### src/rtl/vga_timing_pkg.sv
// Shared 640x480@60 raster timing constants, in porch-offset coordinates.
// Overlay/sprite controllers import this for the visible-area bounds.
package vga_timing_pkg;

    localparam int unsigned COORD_W     = 10;
    localparam int unsigned CLK_DIV     = 4;
    localparam int unsigned H_TOTAL     = 800;
    localparam int unsigned H_SYNC      = 96;
    localparam int unsigned H_ACT_START = 144;
    localparam int unsigned H_ACT_END   = 784;
    localparam int unsigned V_TOTAL     = 525;
    localparam int unsigned V_SYNC      = 2;
    localparam int unsigned V_ACT_START = 35;
    localparam int unsigned V_ACT_END   = 515;

endpackage

### src/rtl/mod_counter.sv
// Modulo-N counter with enable and synchronous reset; wrap flags the
// enabled cycle in which the count returns to zero.
module mod_counter
    import vga_timing_pkg::*;
#(
    parameter int unsigned N = 4,
    parameter int unsigned W = 2
) (
    input  logic         clk,
    input  logic         rst,
    input  logic         en,
    output logic [W-1:0] count,
    output logic         wrap
);

    localparam logic [W-1:0] LAST = W'(N - 1);

    assign wrap = en && (count == LAST);

    always_ff @(posedge clk) begin
        if (rst) begin
            count <= '0;
        end else if (en) begin
            count <= wrap ? '0 : count + 1'b1;
        end
    end

endmodule

### src/rtl/vga_timing_gen.sv
// VGA raster timing: pixel-rate enable, hCount/vCount position, active-low
// syncs and the visible-area flag, all aligned to the same ClkPort edge.
module vga_timing_gen
    import vga_timing_pkg::COORD_W;
#(
    parameter int unsigned CLK_DIV     = vga_timing_pkg::CLK_DIV,
    parameter int unsigned H_TOTAL     = vga_timing_pkg::H_TOTAL,
    parameter int unsigned H_SYNC      = vga_timing_pkg::H_SYNC,
    parameter int unsigned H_ACT_START = vga_timing_pkg::H_ACT_START,
    parameter int unsigned H_ACT_END   = vga_timing_pkg::H_ACT_END,
    parameter int unsigned V_TOTAL     = vga_timing_pkg::V_TOTAL,
    parameter int unsigned V_SYNC      = vga_timing_pkg::V_SYNC,
    parameter int unsigned V_ACT_START = vga_timing_pkg::V_ACT_START,
    parameter int unsigned V_ACT_END   = vga_timing_pkg::V_ACT_END
) (
    input  logic               ClkPort,
    input  logic               rst,
    output logic               pix_en,
    output logic [COORD_W-1:0] hCount,
    output logic [COORD_W-1:0] vCount,
    output logic               hSync,
    output logic               vSync,
    output logic               bright,
    output logic               frame_start
);

    localparam int unsigned DIV_W = (CLK_DIV > 2) ? $clog2(CLK_DIV) : 1;
    localparam logic [DIV_W-1:0] DIV_LAST = DIV_W'(CLK_DIV - 1);

    localparam logic [COORD_W-1:0] H_SYNC_C  = COORD_W'(H_SYNC);
    localparam logic [COORD_W-1:0] H_ACT_S_C = COORD_W'(H_ACT_START);
    localparam logic [COORD_W-1:0] H_ACT_E_C = COORD_W'(H_ACT_END);
    localparam logic [COORD_W-1:0] V_SYNC_C  = COORD_W'(V_SYNC);
    localparam logic [COORD_W-1:0] V_ACT_S_C = COORD_W'(V_ACT_START);
    localparam logic [COORD_W-1:0] V_ACT_E_C = COORD_W'(V_ACT_END);

    logic [DIV_W-1:0]   div;
    logic               div_wrap;
    logic               h_wrap;
    logic               v_en;
    logic               v_wrap;
    logic [COORD_W-1:0] h_next;
    logic [COORD_W-1:0] v_next;

    mod_counter #(.N(CLK_DIV), .W(DIV_W)) u_div (
        .clk   (ClkPort),
        .rst   (rst),
        .en    (1'b1),
        .count (div),
        .wrap  (div_wrap)
    );

    mod_counter #(.N(H_TOTAL), .W(COORD_W)) u_hcnt (
        .clk   (ClkPort),
        .rst   (rst),
        .en    (div_wrap),
        .count (hCount),
        .wrap  (h_wrap)
    );

    assign v_en = h_wrap & div_wrap;

    mod_counter #(.N(V_TOTAL), .W(COORD_W)) u_vcnt (
        .clk   (ClkPort),
        .rst   (rst),
        .en    (v_en),
        .count (vCount),
        .wrap  (v_wrap)
    );

    assign pix_en = (div == DIV_LAST);

    // Decode from the counters' next values so the registered flags move on
    // the same edge as hCount/vCount instead of one pixel late.
    always_comb begin
        h_next = hCount;
        v_next = vCount;
        if (div_wrap) h_next = h_wrap ? '0 : hCount + 1'b1;
        if (v_en)     v_next = v_wrap ? '0 : vCount + 1'b1;
    end

    always_ff @(posedge ClkPort) begin
        if (rst) begin
            hSync       <= 1'b0;
            vSync       <= 1'b0;
            bright      <= 1'b0;
            frame_start <= 1'b0;
        end else begin
            hSync       <= !(h_next < H_SYNC_C);
            vSync       <= !(v_next < V_SYNC_C);
            bright      <= (h_next >= H_ACT_S_C) && (h_next < H_ACT_E_C) &&
                           (v_next >= V_ACT_S_C) && (v_next < V_ACT_E_C);
            frame_start <= v_wrap;
        end
    end

endmodule

### config.mk
export PLATFORM = asap7
export DESIGN_NAME = vga_timing_gen
export DESIGN_NICKNAME = d
export VERILOG_FILES = /design/src/rtl/vga_timing_pkg.sv /design/src/rtl/mod_counter.sv /design/src/rtl/vga_timing_gen.sv
export SDC_FILE = /design/constraint.sdc
export NUM_CORES = 1
export LEC_CHECK = 0
export ABC_AREA = 1
export BUFFER_PORTS_ARGS = -buffer_cell BUFx2_ASAP7_75t_R
export CAP_MARGIN = 40
export CORE_UTILIZATION = 40
export CORNER = TC
export DETAILED_ROUTE_END_ITERATION = 16
export PLACE_DENSITY_LB_ADDON = 0.12
export SYNTH_ARGS = -nofsm -noshare
export SYNTH_HDL_FRONTEND = slang
export SYNTH_SLANG_ARGS = --single-unit
### constraint.sdc
# times in ps, capacitances in fF
create_clock -name ClkPort -period 670 [get_ports ClkPort]
set_input_delay 0 -clock ClkPort [delete_from_list [all_inputs] [get_ports ClkPort]]
set_output_delay 0 -clock ClkPort [all_outputs]
set_load 10 [all_outputs]
### asap7_excerpts/config.mk
# From asap7/config.mk (excerpt)
# A value set with ?= is a default, which the design's own settings replace.
export DONT_USE_CELLS          = *x1p*_ASAP7* *xp*_ASAP7*
export DONT_USE_CELLS          += SDF* ICG*
export MIN_ROUTING_LAYER       ?= M2
export MIN_CLK_ROUTING_LAYER   ?= M4
export MAX_ROUTING_LAYER       ?= M7
### asap7_excerpts/tech.lef
# From asap7/lef/asap7_tech_1x_201209.lef (excerpt)
LAYER M1
  TYPE ROUTING ;
  DIRECTION VERTICAL ;
  PITCH 0.036 ;
  WIDTH 0.018 ;
END M1
LAYER M2
  TYPE ROUTING ;
  DIRECTION HORIZONTAL ;
  WIDTH 0.018 ;
  PITCH 0.045 0.036 ;
END M2
LAYER M3
  TYPE ROUTING ;
  DIRECTION VERTICAL ;
  PITCH 0.036 ;
  WIDTH 0.018 ;
END M3
LAYER M4
  TYPE ROUTING ;
  DIRECTION HORIZONTAL ;
  PITCH 0.048 ;
  WIDTH 0.024 ;
END M4
LAYER M5
  TYPE ROUTING ;
  DIRECTION VERTICAL ;
  PITCH 0.048 ;
  WIDTH 0.024 ;
END M5
LAYER M6
  TYPE ROUTING ;
  DIRECTION HORIZONTAL ;
  PITCH 0.064 ;
  WIDTH 0.032 ;
END M6
LAYER M7
  TYPE ROUTING ;
  DIRECTION VERTICAL ;
  PITCH 0.064 ;
  WIDTH 0.032 ;
  TYPE ROUTING ;
  DIRECTION VERTICAL ;
END M7
# From asap7/lef/asap7sc7p5t_28_R_1x_220121a.lef (excerpt)
SITE asap7sc7p5t
  CLASS CORE ;
  SIZE 0.054 BY 0.270 ;
END asap7sc7p5t
### asap7_excerpts/setRC.tcl
# From asap7/setRC.tcl (excerpt)
# kohm/um and fF/um, for estimates until the routed wires are extracted.
set_layer_rc -layer M2 -resistance 4.62311E-02 -capacitance 1.84542E-01
set_layer_rc -layer M3 -resistance 3.63251E-02 -capacitance 1.53955E-01
set_layer_rc -layer M4 -resistance 2.03083E-02 -capacitance 1.89434E-01
set_layer_rc -layer M5 -resistance 1.93005E-02 -capacitance 1.71593E-01
set_layer_rc -layer M6 -resistance 1.18619E-02 -capacitance 1.76146E-01
set_layer_rc -layer M7 -resistance 1.25311E-02 -capacitance 1.47030E-01
set_wire_rc -signal -resistance 3.23151E-02 -capacitance 1.73323E-01
set_wire_rc -clock -resistance 5.13971E-02 -capacitance 1.44549E-01
### asap7_excerpts/cells.lib
/* An excerpt, not the whole library; the values are those that the flow read. It holds, for a
   selection of cell families, the type with the most instances after synthesis of run 1. It also
   covers part of the worst setup path after layout of run 1. Delay tables are given for some arcs
   of that path, cut to the rows and columns near its slews and loads. Of an arc's conditions, only
   those that set its delay on the path are kept. Units and nominal conditions, the same in each
   file, are given once. Everything else is left out. */
/* asap7/lib/NLDM/asap7sc7p5t_INVBUF_RVT_TT_nldm_220122.lib.gz */
library (asap7sc7p5t_INVBUF_RVT_TT_nldm_211120) {
  delay_model : table_lookup;
  capacitive_load_unit (1,ff);
  leakage_power_unit : "1pW";
  time_unit : "1ps";
  voltage_unit : "1V";
  nom_temperature : 25;
  nom_voltage : 0.7;
  operating_conditions (PVT_0P7V_25C) {
    process : 1;
    temperature : 25;
    voltage : 0.7;
  }
  cell (INVx1_ASAP7_75t_R) {
    area : 0.04374;
    leakage_power () {
      value : 51.1588;
    }
    pin (Y) {
      direction : output;
      function : "!A";
    }
    pin (A) {
      direction : input;
      capacitance : 0.619928;
    }
  }
}
/* asap7/lib/NLDM/asap7sc7p5t_OA_RVT_TT_nldm_211120.lib.gz */
library (asap7sc7p5t_OA_RVT_TT_nldm_211120) {
  lu_table_template (delay_template_7x7_x1) {
    variable_1 : input_net_transition;
    variable_2 : total_output_net_capacitance;
  }
  cell (OAI21x1_ASAP7_75t_R) {
    area : 0.11664;
    pin (Y) {
      direction : output;
      function : "(!A1 * !A2) + (!B)";
      timing () {
        related_pin : "B";
        timing_sense : negative_unate;
        timing_type : combinational;
        when : "(!A1 * A2)";
        cell_fall (delay_template_7x7_x1) {
          index_1 ("10, 20, 40");
          index_2 ("1.44, 2.88, 5.76");
          values ( \
            "11.8825, 16.1018, 24.424", \
            "15.0063, 19.373, 27.5656", \
            "19.4435, 25.0625, 34.3845" \
          );
        }
      }
    }
    pin (A1) {
      direction : input;
      capacitance : 1.1124;
    }
    pin (A2) {
      direction : input;
      capacitance : 0.952497;
    }
    pin (B) {
      direction : input;
      capacitance : 1.25069;
    }
  }
}
/* asap7/lib/NLDM/asap7sc7p5t_SEQ_RVT_TT_nldm_220123.lib */
library (asap7sc7p5t_SEQ_RVT_TT_nldm_220123) {
  lu_table_template (delay_template_7x7) {
    variable_1 : input_net_transition;
    variable_2 : total_output_net_capacitance;
  }
  cell (DFFHQNx1_ASAP7_75t_R) {
    area : 0.2916;
    leakage_power () {
      value : 229.737;
    }
    pin (QN) {
      direction : output;
      function : "IQN";
      timing () {
        related_pin : "CLK";
        timing_sense : non_unate;
        timing_type : rising_edge;
        cell_rise (delay_template_7x7) {
          index_1 ("40, 80");
          index_2 ("2.88, 5.76, 11.52");
          values ( \
            "70.0953, 83.3979, 107.046", \
            "77.5282, 90.8352, 114.478" \
          );
        }
      }
    }
    pin (CLK) {
      direction : input;
      capacitance : 0.474736;
    }
    pin (D) {
      direction : input;
      capacitance : 0.558822;
    }
    ff (IQN,IQNN) {
      clocked_on : "CLK";
      next_state : "!D";
    }
  }
}
/* asap7/lib/NLDM/asap7sc7p5t_SIMPLE_RVT_TT_nldm_211120.lib.gz */
library (asap7sc7p5t_SIMPLE_RVT_TT_nldm_211120) {
  lu_table_template (delay_template_7x7_x1) {
    variable_1 : input_net_transition;
    variable_2 : total_output_net_capacitance;
  }
  cell (NAND2x1_ASAP7_75t_R) {
    area : 0.08748;
    pin (Y) {
      direction : output;
      function : "(!A) + (!B)";
      timing () {
        related_pin : "B";
        timing_sense : negative_unate;
        timing_type : combinational;
        cell_rise (delay_template_7x7_x1) {
          index_1 ("20, 40");
          index_2 ("1.44, 2.88, 5.76");
          values ( \
            "16.7799, 22.6515, 34.1504", \
            "22.5123, 29.8862, 41.8162" \
          );
        }
      }
    }
    pin (A) {
      direction : input;
      capacitance : 0.990183;
    }
    pin (B) {
      direction : input;
      capacitance : 0.990331;
    }
  }
  cell (NAND2x2_ASAP7_75t_R) {
    area : 0.1458;
    pin (Y) {
      direction : output;
      function : "(!A) + (!B)";
      timing () {
        related_pin : "B";
        timing_sense : negative_unate;
        timing_type : combinational;
        cell_rise (delay_template_7x7_x1) {
          index_1 ("20, 40, 80");
          index_2 ("1.44, 2.88, 5.76, 11.52");
          values ( \
            "13.4508, 16.9193, 22.8014, 34.3481", \
            "17.9853, 22.6464, 30.0821, 42.0118", \
            "24.4276, 30.8978, 40.9095, 56.0028" \
          );
        }
      }
    }
    pin (A) {
      direction : input;
      capacitance : 1.92205;
    }
    pin (B) {
      direction : input;
      capacitance : 2.03952;
    }
  }
  cell (NOR2x1_ASAP7_75t_R) {
    area : 0.08748;
    leakage_power () {
      value : 82.0628;
    }
    pin (Y) {
      direction : output;
      function : "(!A * !B)";
    }
    pin (A) {
      direction : input;
      capacitance : 1.00136;
    }
    pin (B) {
      direction : input;
      capacitance : 1.01718;
    }
  }
  cell (NOR2x2_ASAP7_75t_R) {
    area : 0.1458;
    pin (Y) {
      direction : output;
      function : "(!A * !B)";
      timing () {
        related_pin : "B";
        timing_sense : negative_unate;
        timing_type : combinational;
        cell_fall (delay_template_7x7_x1) {
          index_1 ("20, 40");
          index_2 ("1.44, 2.88, 5.76, 11.52, 23.04");
          values ( \
            "11.8038, 14.945, 20.0166, 29.4381, 48.2054", \
            "15.4181, 19.7415, 26.3428, 36.6075, 55.2911" \
          );
        }
      }
    }
    pin (A) {
      direction : input;
      capacitance : 1.93079;
    }
    pin (B) {
      direction : input;
      capacitance : 2.05083;
    }
  }
}
Word level (Yosys, flattened, before mapping)
Index checks and enable logic that the tools add are counted.
{"block": "word_totals", "output_inout_bits": 25, "wordCells": 32, "reg_bits": 26, "inputBits": 2}
{"block": "op_classes", "n_reduce_logical": 8, "eq_ne": 3, "mux": 4, "bitwise": 1, "magnitude_cmp": 6, "n_addsub": 3}
{"cell": "$mux W10", "count": 4}
{"cell": "$add A10 B1 Y10 const B", "count": 2}
{"cell": "$eq A10 B10 Y1 const B", "count": 2}
{"cell": "$lt A10 B10 Y1 const B", "count": 2}
{"cell": "$ge A10 B6 Y1 const B", "count": 1}
{"cell": "$ge A10 B8 Y1 const B", "count": 1}
{"cell": "$lt A10 B2 Y1 const B", "count": 1}
{"cell": "$lt A10 B7 Y1 const B", "count": 1}
{"cell": "$logic_and A1 B1 Y1", "count": 5}
{"cell": "$add A2 B1 Y2 const B", "count": 1}
{"cell": "$eq A2 B2 Y1 const B", "count": 1}
{"cell": "$logic_not A1 Y1", "count": 2}
{"cell": "$reduce_or A2 Y1", "count": 1}
{"cell": "$and A1 B1 Y1", "count": 1}

Longest topological paths before layout
Gate-level depths: netlist of run 1.
{"block": "logic_depth", "ltp_word": 9, "ltp_mapped": 13, "depth_no_buf": 12}

Hierarchy
Synthesis of run 1 repeated with hierarchy kept, for this count alone.
{"block": "hier_totals", "cells_unflattened": 237, "area_unflattened_um2": 27.163}
{"mod": "vga_timing_gen", "seq_area_each_um2": 1.166, "area_each_um2": 9.462, "cells_each": 91, "n_inst": 1}
{"mod": "mod_counter (u_vcnt)", "seq_area_each_um2": 2.916, "area_each_um2": 8.471, "cells_each": 69, "n_inst": 1}
{"mod": "mod_counter (u_hcnt)", "seq_area_each_um2": 2.916, "area_each_um2": 7.596, "cells_each": 64, "n_inst": 1}
{"mod": "mod_counter (u_div)", "seq_area_each_um2": 0.583, "area_each_um2": 1.633, "cells_each": 13, "n_inst": 1}

Worst setup path before layout of run 1
Ideal clock, no wire load.
{"block": "synth_path", "path_kind": "reg2reg", "from": "reg u_div.count[0]", "to": "reg bright", "slack_ps": 340.9, "required_time_ps": 649.8, "arrival_ps": 308.9, "setup_time_ps": 20.2, "stages_incl_launch_ff": 11, "path_buffers": 0, "synth_period_minus_slack_ps": 329.1, "cell_sequence": "DFFHQNx1 > NOR2x2 > NAND3x2 > NOR2x2 > NAND2x2 > AND3x1 > AND2x2 > INVx1 > AOI21x1 > OAI21x1 > NOR2x2"}
{"block": "synth_between", "elab_chain_cells": 9, "elab_cells_between_ends": 15, "cone_classes": "order compare (4); eq/ne (1); mux (4); bitwise (1); reduce/logical (5)"}
{"element": "from (decl)", "line_no": "mod_counter.sv:12", "source": "output logic [W-1:0] count,"}
{"element": "from (signal assigned)", "line_no": "mod_counter.sv:24", "source": "count <= wrap ? '0 : count + 1'b1;"}
{"element": "$eq A2 B2 Y1 *"}
{"element": "via pix_en", "line_no": "vga_timing_gen.sv:18", "source": "output logic pix_en,"}
{"element": "$logic_and A1 B1 Y1", "line_no": "mod_counter.sv:18", "source": "assign wrap = en && (count == LAST);"}
{"element": "$and A1 B1 Y1", "line_no": "vga_timing_gen.sv:61", "source": "assign v_en = h_wrap & div_wrap;"}
{"element": "$logic_and A1 B1 Y1", "line_no": "mod_counter.sv:18"}
{"element": "$mux W10", "line_no": "vga_timing_gen.sv:79", "source": "if (v_en) v_next = v_wrap ? '0 : vCount + 1'b1;"}
{"element": "$mux W10"}
{"element": "$ge A10 B6 Y1", "line_no": "vga_timing_gen.sv:92", "source": "(v_next >= V_ACT_S_C) && (v_next < V_ACT_E_C);"}
{"element": "$logic_and A1 B1 Y1", "line_no": "vga_timing_gen.sv:91", "source": "bright <= (h_next >= H_ACT_S_C) && (h_next < H_ACT_E_C) &&"}
{"element": "$logic_and A1 B1 Y1 *", "line_no": "vga_timing_gen.sv:92"}
{"element": "to (signal assigned)", "line_no": "vga_timing_gen.sv:91"}
{"element": "to (decl)", "line_no": "vga_timing_gen.sv:23", "source": "output logic bright,"}
The timed path passes the listed nets; every way through them passes the cells marked *.
A chain may end at the register's enable or synchronous reset.

Final worst setup path of run 1
{"block": "layout_path", "from": "reg u_hcnt.count[0]", "to": "reg bright"}
{"block": "layout_between", "elab_chain_cells": 9, "elab_cells_between_ends": 16, "cone_classes": "add/sub (1); order compare (4); eq/ne (1); mux (4); bitwise (1); reduce/logical (5)"}
{"element": "from (decl)", "line_no": "mod_counter.sv:12"}
{"element": "from (signal assigned)", "line_no": "mod_counter.sv:24"}
{"element": "branches (longest 8 deep; another with $add A10 B1 Y10)"}
{"element": "$logic_and A1 B1 Y1 *", "line_no": "vga_timing_gen.sv:92"}
Mark *: on every way between the ends.

Use of the excerpt's cells after synthesis of run 1
{"cell_type": "INVx1", "count": 38, "area_um2": 1.662}
{"cell_type": "NOR2x1", "count": 32, "area_um2": 2.799}
{"cell_type": "DFFHQNx1", "count": 26, "area_um2": 7.582}
{"cell_type": "NAND2x1", "count": 21, "area_um2": 1.837}
{"cell_type": "NOR2x2", "count": 8, "area_um2": 1.166}
{"cell_type": "OAI21x1", "count": 8, "area_um2": 0.933}
{"cell_type": "NAND2x2", "count": 4, "area_um2": 0.583}
{"cell_type": "types not in the excerpt (19)", "count": 74, "area_um2": 8.923}
{"cell_type": "total", "count": 211, "area_um2": 25.486}

Cell delays on the worst setup path of the routed design of run 1
With extracted wires. A load is pins plus wire; the timer also models wire resistance, so a delay can differ from the table's value at that load.
{"block": "layout_path_start", "path_kind": "reg2reg", "launch_clock_arrival_ps": 50.7}
{"cell_type": "DFFHQNx1", "arc": "CLK->QN", "edges": "rise->rise", "input_wire_delay_ps": 0.0, "in_slew_ps": 45.3, "fanout": 3, "load_cap_fF": 2.95, "cell_delay_ps": 71.3}
{"cell_type": "NOR2x1", "arc": "A->Y", "edges": "rise->fall", "input_wire_delay_ps": 0.3, "in_slew_ps": 38.2, "fanout": 2, "load_cap_fF": 4.42, "cell_delay_ps": 32.5}
{"cell_type": "NAND2x2", "arc": "B->Y", "edges": "fall->rise", "input_wire_delay_ps": 0.2, "in_slew_ps": 40.1, "fanout": 3, "load_cap_fF": 4.36, "cell_delay_ps": 26.4}
{"cell_type": "NOR2x2", "arc": "B->Y", "edges": "rise->fall", "input_wire_delay_ps": 0.3, "in_slew_ps": 30.6, "fanout": 4, "load_cap_fF": 7.69, "cell_delay_ps": 26.2}
{"cell_type": "NAND2x2", "arc": "A->Y", "edges": "fall->rise", "input_wire_delay_ps": 1.0, "in_slew_ps": 34.4, "fanout": 5, "load_cap_fF": 6.53, "cell_delay_ps": 31.2}
{"cell_type": "NOR2x2", "arc": "B->Y", "edges": "rise->fall", "input_wire_delay_ps": 0.7, "in_slew_ps": 39.7, "fanout": 2, "load_cap_fF": 2.17, "cell_delay_ps": 17.5}
{"cell_type": "NOR2x1", "arc": "B->Y", "edges": "fall->rise", "input_wire_delay_ps": 0.2, "in_slew_ps": 27.1, "fanout": 2, "load_cap_fF": 2.79, "cell_delay_ps": 23.3}
{"cell_type": "NAND3x1", "arc": "A->Y", "edges": "rise->fall", "input_wire_delay_ps": 0.3, "in_slew_ps": 31.8, "fanout": 2, "load_cap_fF": 1.76, "cell_delay_ps": 16.5}
{"cell_type": "NAND2x1", "arc": "B->Y", "edges": "fall->rise", "input_wire_delay_ps": 0.2, "in_slew_ps": 29.7, "fanout": 2, "load_cap_fF": 1.76, "cell_delay_ps": 20.9}
{"cell_type": "NOR2x1", "arc": "A->Y", "edges": "rise->fall", "input_wire_delay_ps": 0.2, "in_slew_ps": 24.0, "fanout": 1, "load_cap_fF": 1.19, "cell_delay_ps": 16.5}
{"cell_type": "NOR2x1", "arc": "B->Y", "edges": "fall->rise", "input_wire_delay_ps": 0.1, "in_slew_ps": 16.5, "fanout": 1, "load_cap_fF": 1.99, "cell_delay_ps": 16.7}
{"cell_type": "OAI21x1", "arc": "B->Y", "edges": "rise->fall", "input_wire_delay_ps": 0.5, "in_slew_ps": 23.3, "fanout": 1, "load_cap_fF": 2.10, "cell_delay_ps": 17.8}
{"cell_type": "NOR2x2", "arc": "B->Y", "edges": "fall->rise", "input_wire_delay_ps": 0.2, "in_slew_ps": 21.0, "fanout": 1, "load_cap_fF": 0.63, "cell_delay_ps": 10.5}
{"block": "layout_path_end", "arrival_ps": 382.1, "required_time_ps": 709.6, "slack_ps": 327.5}

==> flow_summary.json, run 1 <==
{
  "ys_ff_latch": 26,
  "hp-start": "rst",
  "hp-class": "in -> reg",
  "syn_to_final_growth_pct": 13.2,
  "layout_min_cycle_time_ps": 342,
  "seq_area_frac_synth": 0.297,
  "drtIter0Drc": 26,
  "place.port_buffers": 26,
  "leakagePower_uw": 0.0260,
  "synth.area.top_cells": "DFFHQNx1, NOR2x1, NAND2x1",
  "die_w_um": 9.98,
  "grtUsageTotal": 0.0565,
  "cp.required_ps": 710,
  "syn_nets": 213,
  "post-route-drc-count": 0,
  "slew_headroom": 0.652,
  "status": "completed",
  "crit_type": "reg -> reg",
  "r2r_start": "u_hcnt.count[0]",
  "grt_start_max_net_pins": 15,
  "hold_end": "vSync",
  "fmax_ghz": 2.92,
  "synth_flop_cell": "DFFHQNx1",
  "synthArstFlopShare": 0,
  "synth.largest_area_cell": "DFFHQNx1",
  "min_path_cells": 3,
  "dr_wl_m4_um": 28,
  "clock_latency_ps": 51,
  "clkTransAtPathRegs_ps": 45,
  "ant_nets": 0,
  "finish.utilization": 0.464,
  "core_um2": 62.2,
  "synthesis.area_um2": 25.5,
  "cp_max_fo": 5,
  "synth_cell_types": 26,
  "wl_per_cell_um": 1.48,
  "overflow": 0,
  "yosysWarnings": 1,
  "finalHoldViolCount": 0,
  "yosysMostFrequentCell": "INVx1",
  "clockBufferDepth": 2,
  "gp_congestion": 0.563,
  "cts_made_buffers": 3,
  "peakVddDrop_mv": 0.639,
  "power_density_mw_per_mm2": 2390,
  "die_height_um": 9.98,
  "n_antenna_cell": 0,
  "hpwl_um": 352,
  "setup_viol": 0,
  "rsz0062_at_grt": "false",
  "grt_pass1_wl_um": 719,
  "worstReg2RegEnd": "bright",
  "drv_cap": 0,
  "wl_m2_um": 206,
  "start_kind": "register",
  "cts_resized": 0,
  "cts.htree.levels": 1,
  "reg2reg_slack_ps": 328,
  "clock_sinks": 26,
  "reg2regPathDepth": 12,
  "tightest_slew_ps": 111,
  "skew_ps": 4.96,
  "timing.setup.tns_ps": 0,
  "routed_via_density": 5.60,
  "slew_viol_final": 0,
  "p_total_uw": 68.9,
  "end_kind": "register",
  "dr_wl_m3_um": 189,
  "num_vias": 1640,
  "avgSynthCellArea_um2": 0.121,
  "grt_pass1_vias": 1543,
  "io_pins": 27,
  "nets": 239,
  "period_share": 0.511,
  "root_buffer": "BUFx2",
  "row_count": 29,
  "cts_tree": "built",
  "synth_top_area_frac": 0.297,
  "dr.pass1.iters": 2,
  "synthCells": 211,
  "ys_top_cells_by_count": "INVx1, NOR2x1, DFFHQNx1",
  "cp.arrival_ps": 382,
  "start_util": 0.410,
  "die_area_um2": 99.6,
  "drive_gt1_frac": 0.285,
  "drt_wl_total_um": 434
}
-- power breakdown --
group	total [uW]	internal, uW	switching, uW
combinational	3.75	0.983	2.75
clock	18.5	4.72	13.8
sequential	46.7	46.1	0.596
-- metrics by stage --
stage | cells | area [um2] | hold WS, ps | setup slack [ps]
floorplan | 211 | 25.5 | 25.0 | 341
global placement | 289 | 28.5 | 49.9 | 329
detailed placement | 289 | 28.5 | 48.1 | 331
CTS | 293 | 28.8 | 0.705 | 326
global route | 293 | 28.8 | 1.77 | 309
finish | 293 | 28.8 | 2.03 | 328
-- cells in the final DEF, fill, tap and decap left out, drive strengths merged --
cell,n
OR2,1
OAI21,8
INV,41
AO221,1
NOR3,7
NOR2,40
AOI22,1
OA21,2
AND2,12
OR3,3
AO21,2
BUF,30
DFFHQN,26
NAND2,25
AOI21,9
AND3,10
XOR2,5
NAND3,12
-- metal layers --
metal / up-vias / share of wire / track usage
M7: - / 0 / 0
M6: 0 / 0 / 0
M5: 0 / 0.023 / 0.0171
M4: 13 / 0.065 / 0.0181
M3: 62 / 0.44 / 0.101
M2: 875 / 0.47 / 0.140
M1: 690 / - / -
-- cell families (layout without fill, tap and decap cells) --
| kind of cell | after synthesis | in the layout | share of synthesized area |
|---|---|---|---|
| DFF | 26 | 26 | 0.297 |
| and+or+nand+nor | 110 | 110 | 0.472 |
| xor gates and xnor gates | 5 | 5 | 0.0315 |
| buffers and inverters | 47 | 71 | 0.0950 |
| AOI/OAI and AO/OA | 23 | 23 | 0.104 |
-- state kept, by name (all words and copies together), names as in the netlist --
name and count:
vSync 1, u_hcnt.count 10, u_div.count 2, frame_start 1, bright 1, u_vcnt.count 10, hSync 1
-- critical path, cell delays in order, from the launching register on --
cell and delay, ps:
DFFHQNx1 71, NOR2x1 33, NAND2x2 26, NOR2x2 26, NAND2x2 31, NOR2x2 17, NOR2x1 23, NAND3x1 17
NAND2x1 21, NOR2x1 16, NOR2x1 17, OAI21x1 18, NOR2x2 11
-- how the worst max path moves through the flow --
stage	from	end	slack, ps	cells past startpoint
after detailed placement	u_hcnt.count[0]	bright	331	12
after floorplan	u_div.count[0]	bright	341	10
after CTS	u_hcnt.count[0]	bright	326	12
after global placement	u_hcnt.count[0]	bright	329	12
after global routing	u_hcnt.count[0]	bright	309	12
final	u_hcnt.count[0]	bright	328	12
-- area by class of cell --
cell class | count | area, um2
Timing Repair Buffer | 27 | 1.97
Inverter | 41 | 1.90
Sequential cell | 26 | 7.58
Multi-Input combinational cell | 138 | 15.5
Tap cell | 58 | 1.69
Clock buffer | 3 | 0.219
Fill cell | 346 | 33.3
-- timing repair --
action                                 in CTS  in global routing
setup buffers                               0                  0
hold buffers                                1                  0
endpoints found under the hold margin      12                  0
setup endpoints to repair                   0                  0
Note: power is estimated with default switching activity, not from simulation.
==> inputs of run 2 (changes only) <==
--- a/config.mk
+++ b/config.mk
@@ -5,7 +5,7 @@
 export SDC_FILE = /design/constraint.sdc
 export NUM_CORES = 1
 export LEC_CHECK = 0
-export ABC_AREA = 1
+export ABC_AREA = 0
 export BUFFER_PORTS_ARGS = -buffer_cell BUFx2_ASAP7_75t_R
 export CAP_MARGIN = 40
 export CORE_UTILIZATION = 40
==> constraint.sdc (replaced) <==
# times in ps, capacitances in fF
create_clock -name ClkPort -period 310 [get_ports ClkPort]
set_input_delay 0 -clock ClkPort [delete_from_list [all_inputs] [get_ports ClkPort]]
set_output_delay 0 -clock ClkPort [all_outputs]
set_load 10 [all_outputs]
==> run 2 against run 1 <==
  * The run now ends with setup timing unresolved
  * Routed wire length shrank 11%
  * Sequential power is 110% higher
  * Non-clock buffer count grew 45
  * Sequential share of layout area up 1.1 points
  * Setup slack got worse by 340 ps
  * Critical path depth decreased by 5
  * Via count down 5.6%
  * Area after synthesis decreased by 20%
  * Clock-buffer cell count up 1
  * Maximum frequency grew 4.7%
  * Largest cell class unchanged
==> flow_summary.json, run 2 <==
{
  "clkTransAtPathRegs_ps": 44,
  "synthArstFlopShare": 0,
  "nFillCells": 298,
  "layout_min_cycle_time_ps": 327,
  "ant_nets": 0,
  "tightest_slew_ps": 51.1,
  "clockBufferDepth": 2,
  "cp_max_fo": 2,
  "hold_ws_ps": 6.56,
  "num_vias": 1548,
  "synthCells": 163,
  "synth_cell_types": 26,
  "start_kind": "register",
  "cp_cell_sequence": "OR5x1 -> OR2x2 -> OR5x1 -> OR5x1 -> AOI21x1 -> AO31x2 -> OA211x2",
  "regArea_um2": 7.58,
  "status": "complete, but fails checks",
  "power_density_mw_per_mm2": 5640,
  "core_um2": 49.7,
  "max_stage_delay_ps": 62,
  "synth.largest_area_cell": "DFFHQNx1",
  "row_count": 26,
  "start_util": 0.410,
  "hp-class": "in -> reg",
  "place.port_buffers": 26,
  "yosysWarnings": 1,
  "reg_top3": "u_hcnt.count: 10 flops, u_vcnt.count: 10 flops, u_div.count: 2 flops",
  "synth_flop_cell": "DFFHQNx1",
  "multiInputGateArea_um2": 11.1,
  "slowest_stage": "DFFHQNx1",
  "syn_nets": 165,
  "synth.area.top_cells": "DFFHQNx1, XNOR2x2, INVx1",
  "grt_pass1_vias": 1553,
  "crit_type": "reg -> reg",
  "cp.required_ps": 350,
  "overflow": 0,
  "dr_wl_m4_um": 24,
  "die_w_um": 9.13,
  "clock_latency_ps": 50,
  "io_pins": 27,
  "hpwl_um": 315,
  "routed_via_density": 5.45,
  "cts_tree": "built",
  "syn_to_final_growth_pct": 36.0,
  "cts_resized": 0,
  "grtUsageTotal": 0.0586,
  "cp.arrival_ps": 367,
  "die_height_um": 9.13,
  "cp_top_family": "simple AND/OR/NAND/NOR gates",
  "setup_ws_ps": -17.0,
  "slew_viol_final": 0,
  "timing.setup.tns_ps": -50.8,
  "drv_cap": 0,
  "root_buffer": "BUFx2",
  "ys_top_cells_by_count": "INVx1, DFFHQNx1, XNOR2x2",
  "finalHoldViolCount": 0,
  "setup_viol": 4,
  "drtIter0Drc": 16,
  "dr.pass1.iters": 3,
  "crit_top_cell": "OR5x1",
  "clock_sinks": 26,
  "drive_gt1_frac": 0.478,
  "dr_wl_m3_um": 196,
  "seq_area_frac_synth": 0.372,
  "n_antenna_cell": 0,
  "grt_start_max_net_pins": 15,
  "finish.utilization": 0.557,
  "failed_checks": "setup timing",
  "cts_made_buffers": 3,
  "cts.htree.levels": 1,
  "yosysMostFrequentCell": "INVx1",
  "ys_ff_latch": 26,
  "rsz0062_at_grt": "true",
  "skew_ps": 4.45,
  "crit_buf_inv": 0,
  "nets": 235,
  "highest_layer": "M5",
  "die_area_um2": 83.4,
  "synthesis.area_um2": 20.4,
  "leakagePower_uw": 0.0320,
  "post-route-drc-count": 0,
  "drt_wl_total_um": 388,
  "period_share": 1.05,
  "final_cell_mix": "BUFx3, BUFx2, INVx1, DFFHQNx1, XNOR2x2",
  "slew_headroom": 0.840,
  "wl_per_cell_um": 1.37,
  "fmax_ghz": 3.06,
  "peakVddDrop_mv": 1.60,
  "grt_pass1_wl_um": 652,
  "final_common_cell": "BUFx3",
  "end_kind": "register",
  "wl_m2_um": 153,
  "gp_congestion": 0.510,
  "synth_top_area_frac": 0.372,
  "avgSynthCellArea_um2": 0.125
}
## run 2: changes by cell type in the layout (fill, tap and decap cells not counted), sizes merged, moves of 4 or more
cell,before,now
NOR2,40,10
NAND2,25,7
NAND3,12,1
XOR2,5,1
NOR3,7,2
OR2,1,8
XNOR2,0,12
OR4,0,8
AOI21,9,3
INV,41,27
OR5,0,6
BUF,30,76
OR3,3,10
AND4,0,5
## run 2: cell families (layout without fill, tap and decap cells)
logic type                Yosys count  count (layout)  synth area share
xor gates and xnor gates           13              13             0.102
and+or+nand+nor                    76              76             0.357
DFF                                26              26             0.372
AOI/OAI and AO/OA                  14              14            0.0845
buffers and inverters              34             103            0.0838
## run 2: per-layer routing
layer	up-vias	track usage
M1	679	-
M2	796	0.127
M3	55	0.120
M4	18	0.0163
M5	0	0.0200
M6	0	0
M7	-	0
## run 2: report_power, final
part	switching, uW	total, uW	internal (uW)
clock network	29.2	45.2	15.9
logic	5.97	10.9	4.95
registers	0.495	99.9	99.4
## run 2: layout make-up
type / count / share of cell area
Timing Repair Buffer: 72 / 0.216
Sequential cell: 26 / 0.274
Multi-Input combinational cell: 103 / 0.400
Tap cell: 52 / 0.0548
Inverter: 27 / 0.0432
Clock buffer: 4 / 0.0121
## run 2: timing repair
item / CTS / global route
hold endpoints to repair: 8 / 0
setup endpoints to repair: 3 / 4
pin swaps: 7 / 11
setup buffers: 2 / 3
hold buffers: 4 / 0
## run 2: final timing paths
check / slack, ps / startpoint / to / depth (start not counted)
max reg2reg: -17 / u_hcnt.count[0] / bright / 7
min reg2reg: 81 / u_vcnt.count[2] / u_vcnt.count[2] / 3
min: 7 / rst / u_hcnt.count[7] / 5
max: -17 / u_hcnt.count[0] / bright / 7
## run 2: metrics by stage
stage	std cells	area (um2)	total power (uW)	setup slack, ps
after CTS	281	27.4	157	-13.8
after detailed placement	271	26.6	115	-17.2
final	284	27.7	156	-17.0
after global placement	271	26.6	115	-15.3
after global routing	284	27.7	160	-22.2
after floorplan	163	20.4	112	-43.7
## run 2: worst min-delay path, cell delays in order
cell and delay (ps):
BUFx2 13, BUFx2 15, BUFx2 19, NOR2x1 12, BUFx3 18
==> inputs of run 3 (changes only) <==
--- a/config.mk
+++ b/config.mk
@@ -8,7 +8,7 @@
 export ABC_AREA = 0
 export BUFFER_PORTS_ARGS = -buffer_cell BUFx2_ASAP7_75t_R
 export CAP_MARGIN = 40
-export CORE_UTILIZATION = 40
+export CORE_UTILIZATION = 35
 export CORNER = TC
 export DETAILED_ROUTE_END_ITERATION = 16
 export PLACE_DENSITY_LB_ADDON = 0.12
==> run 3 against run 2 <==
  * The run still ends with setup timing unresolved
  * First-iteration DRC count rose by 44%
  * Final cell count is the same
  * Sequential cell count unchanged
  * Critical path type unchanged
  * Critical endpoint unchanged
  * Largest cell class unchanged
==> flow_summary.json, run 3 (synthesis results as in run 2) <==
{
  "peakVddDrop_mv": 1.36,
  "routed_via_density": 5.69,
  "drt_wl_total_um": 411,
  "crit_buf_inv": 1,
  "period_share": 1.05,
  "ant_nets": 0,
  "timing.setup.tns_ps": -19.8,
  "dr.pass1.iters": 2,
  "clkTransAtPathRegs_ps": 48,
  "end_kind": "register",
  "cp_max_fo": 3,
  "skew_ps": 6.75,
  "clock_sinks": 26,
  "power_density_mw_per_mm2": 5730,
  "cts_made_buffers": 3,
  "row_count": 27,
  "wl_per_cell_um": 1.45,
  "nFillCells": 310,
  "start_util": 0.369,
  "grtUsageTotal": 0.0579,
  "cts_resized": 0,
  "hp-class": "in -> reg",
  "nets": 233,
  "rsz0062_at_grt": "true",
  "setup_ws_ps": -15.5,
  "drv_cap": 0,
  "tightest_slew_ps": 58.9,
  "layout_min_cycle_time_ps": 325,
  "clockBufferDepth": 2,
  "finalHoldViolCount": 0,
  "place.port_buffers": 26,
  "setup_viol": 2,
  "cp.required_ps": 365,
  "drive_gt1_frac": 0.474,
  "clock_latency_ps": 53,
  "syn_to_final_growth_pct": 35.7,
  "die_w_um": 9.63,
  "cp.arrival_ps": 380,
  "multiInputGateArea_um2": 11.1,
  "slew_viol_final": 0,
  "final_cell_mix": "BUFx3, BUFx2, INVx1, DFFHQNx1, XNOR2x2",
  "slew_headroom": 0.816,
  "hpwl_um": 329,
  "crit_type": "reg -> reg",
  "cts_tree": "built",
  "status": "complete, but fails checks",
  "post-route-drc-count": 0,
  "drtIter0Drc": 23,
  "failed_checks": "setup timing",
  "cp_top_family": "simple AND/OR/NAND/NOR gates",
  "leakagePower_uw": 0.0318,
  "regArea_um2": 7.58,
  "final_common_cell": "BUFx3",
  "start_kind": "register",
  "fmax_ghz": 3.07,
  "die_height_um": 9.63,
  "grt_pass1_wl_um": 676,
  "p_total_uw": 158,
  "overflow": 0,
  "gp_congestion": 0.531,
  "grt_start_max_net_pins": 16,
  "max_stage_delay_ps": 63,
  "root_buffer": "BUFx2",
  "grt_pass1_vias": 1575,
  "n_antenna_cell": 0,
  "reg_top3": "u_hcnt.count: 10 flops, u_vcnt.count: 10 flops, u_div.count: 2 flops",
  "core_um2": 55.1,
  "cp_cell_sequence": "OR5x1 -> BUFx6f -> OR4x1 -> XNOR2x2 -> OR3x1 -> AO21x1 -> AO32x1 -> OA211x2",
  "dpl_worst_slack_ps": -18.7,
  "reg2reg_slack_ps": -15,
  "cts.htree.levels": 1,
  "slowest_stage": "DFFHQNx1",
  "num_vias": 1616,
  "die_area_um2": 92.6,
  "io_pins": 27
}
[run 3: cell types whose count changed in the layout (fill, tap and decap cells not counted), sizes merged]
| cell | delta |
|---|---|
| BUF | -2 |
[run 3: final timing paths]
check	startpoint	endpoint	cells past startpoint
max	u_div.count[0]	bright	8
min	rst	u_hcnt.count[9]	5
max reg2reg	u_div.count[0]	bright	8
min reg2reg	u_vcnt.count[2]	u_vcnt.count[2]	3
[run 3: cell type report]
type	count	share of cell area
multi-input combinational	103	0.401
clock buffer	4	0.0121
timing repair buffer	70	0.213
inverter	27	0.0433
tap	54	0.0570
sequential	26	0.274
[run 3: timing repair]
item	4_1_cts	5_1_grt
endpoints found under the setup margin	4	4
setup buffers	3	2
endpoints found under the hold margin	7	0
hold buffers	3	0
pin swaps	4	2
[run 3: metrics by stage]
| stage | instances | area [um2] | utilization | hold WS, ps |
|---|---|---|---|---|
| floorplan | 163 | 20.4 | - | 26.9 |
| finish | 284 | 27.6 | 0.501 | 3.39 |
| global route | 284 | 27.6 | 0.501 | 8.71 |
| CTS | 282 | 27.5 | 0.498 | 5.14 |
| global placement | 272 | 26.6 | 0.483 | 32.5 |
| detailed placement | 272 | 26.6 | 0.483 | 32.3 |
[run 3: power by group]
group / total (uW) / switching [uW] / internal, uW / leakage [uW]
sequential: 99.9 / 0.496 / 99.4 / 0.00570
clock: 46.5 / 30.6 / 15.9 / 0.000341
combinational: 11.9 / 6.25 / 5.66 / 0.0257
total: 158 / 37.4 / 121 / 0.0318
[run 3: worst reg2reg max path: stages (launching register included)]
cell and delay (ps):
DFFHQNx1 63, OR5x1 55, BUFx6f 22, OR4x1 37
XNOR2x2 30, OR3x1 32, AO21x1 23, AO32x1 31
OA211x2 36
[run 3: per-layer routing]
metal,routed length [um],up-vias,GRT usage
M2,165,867,0.123
M5,14,0,0.0189
M4,26,17,0.0168
M7,0,-,0
M1,-,675,-
M3,204,57,0.122
M6,0,0,0
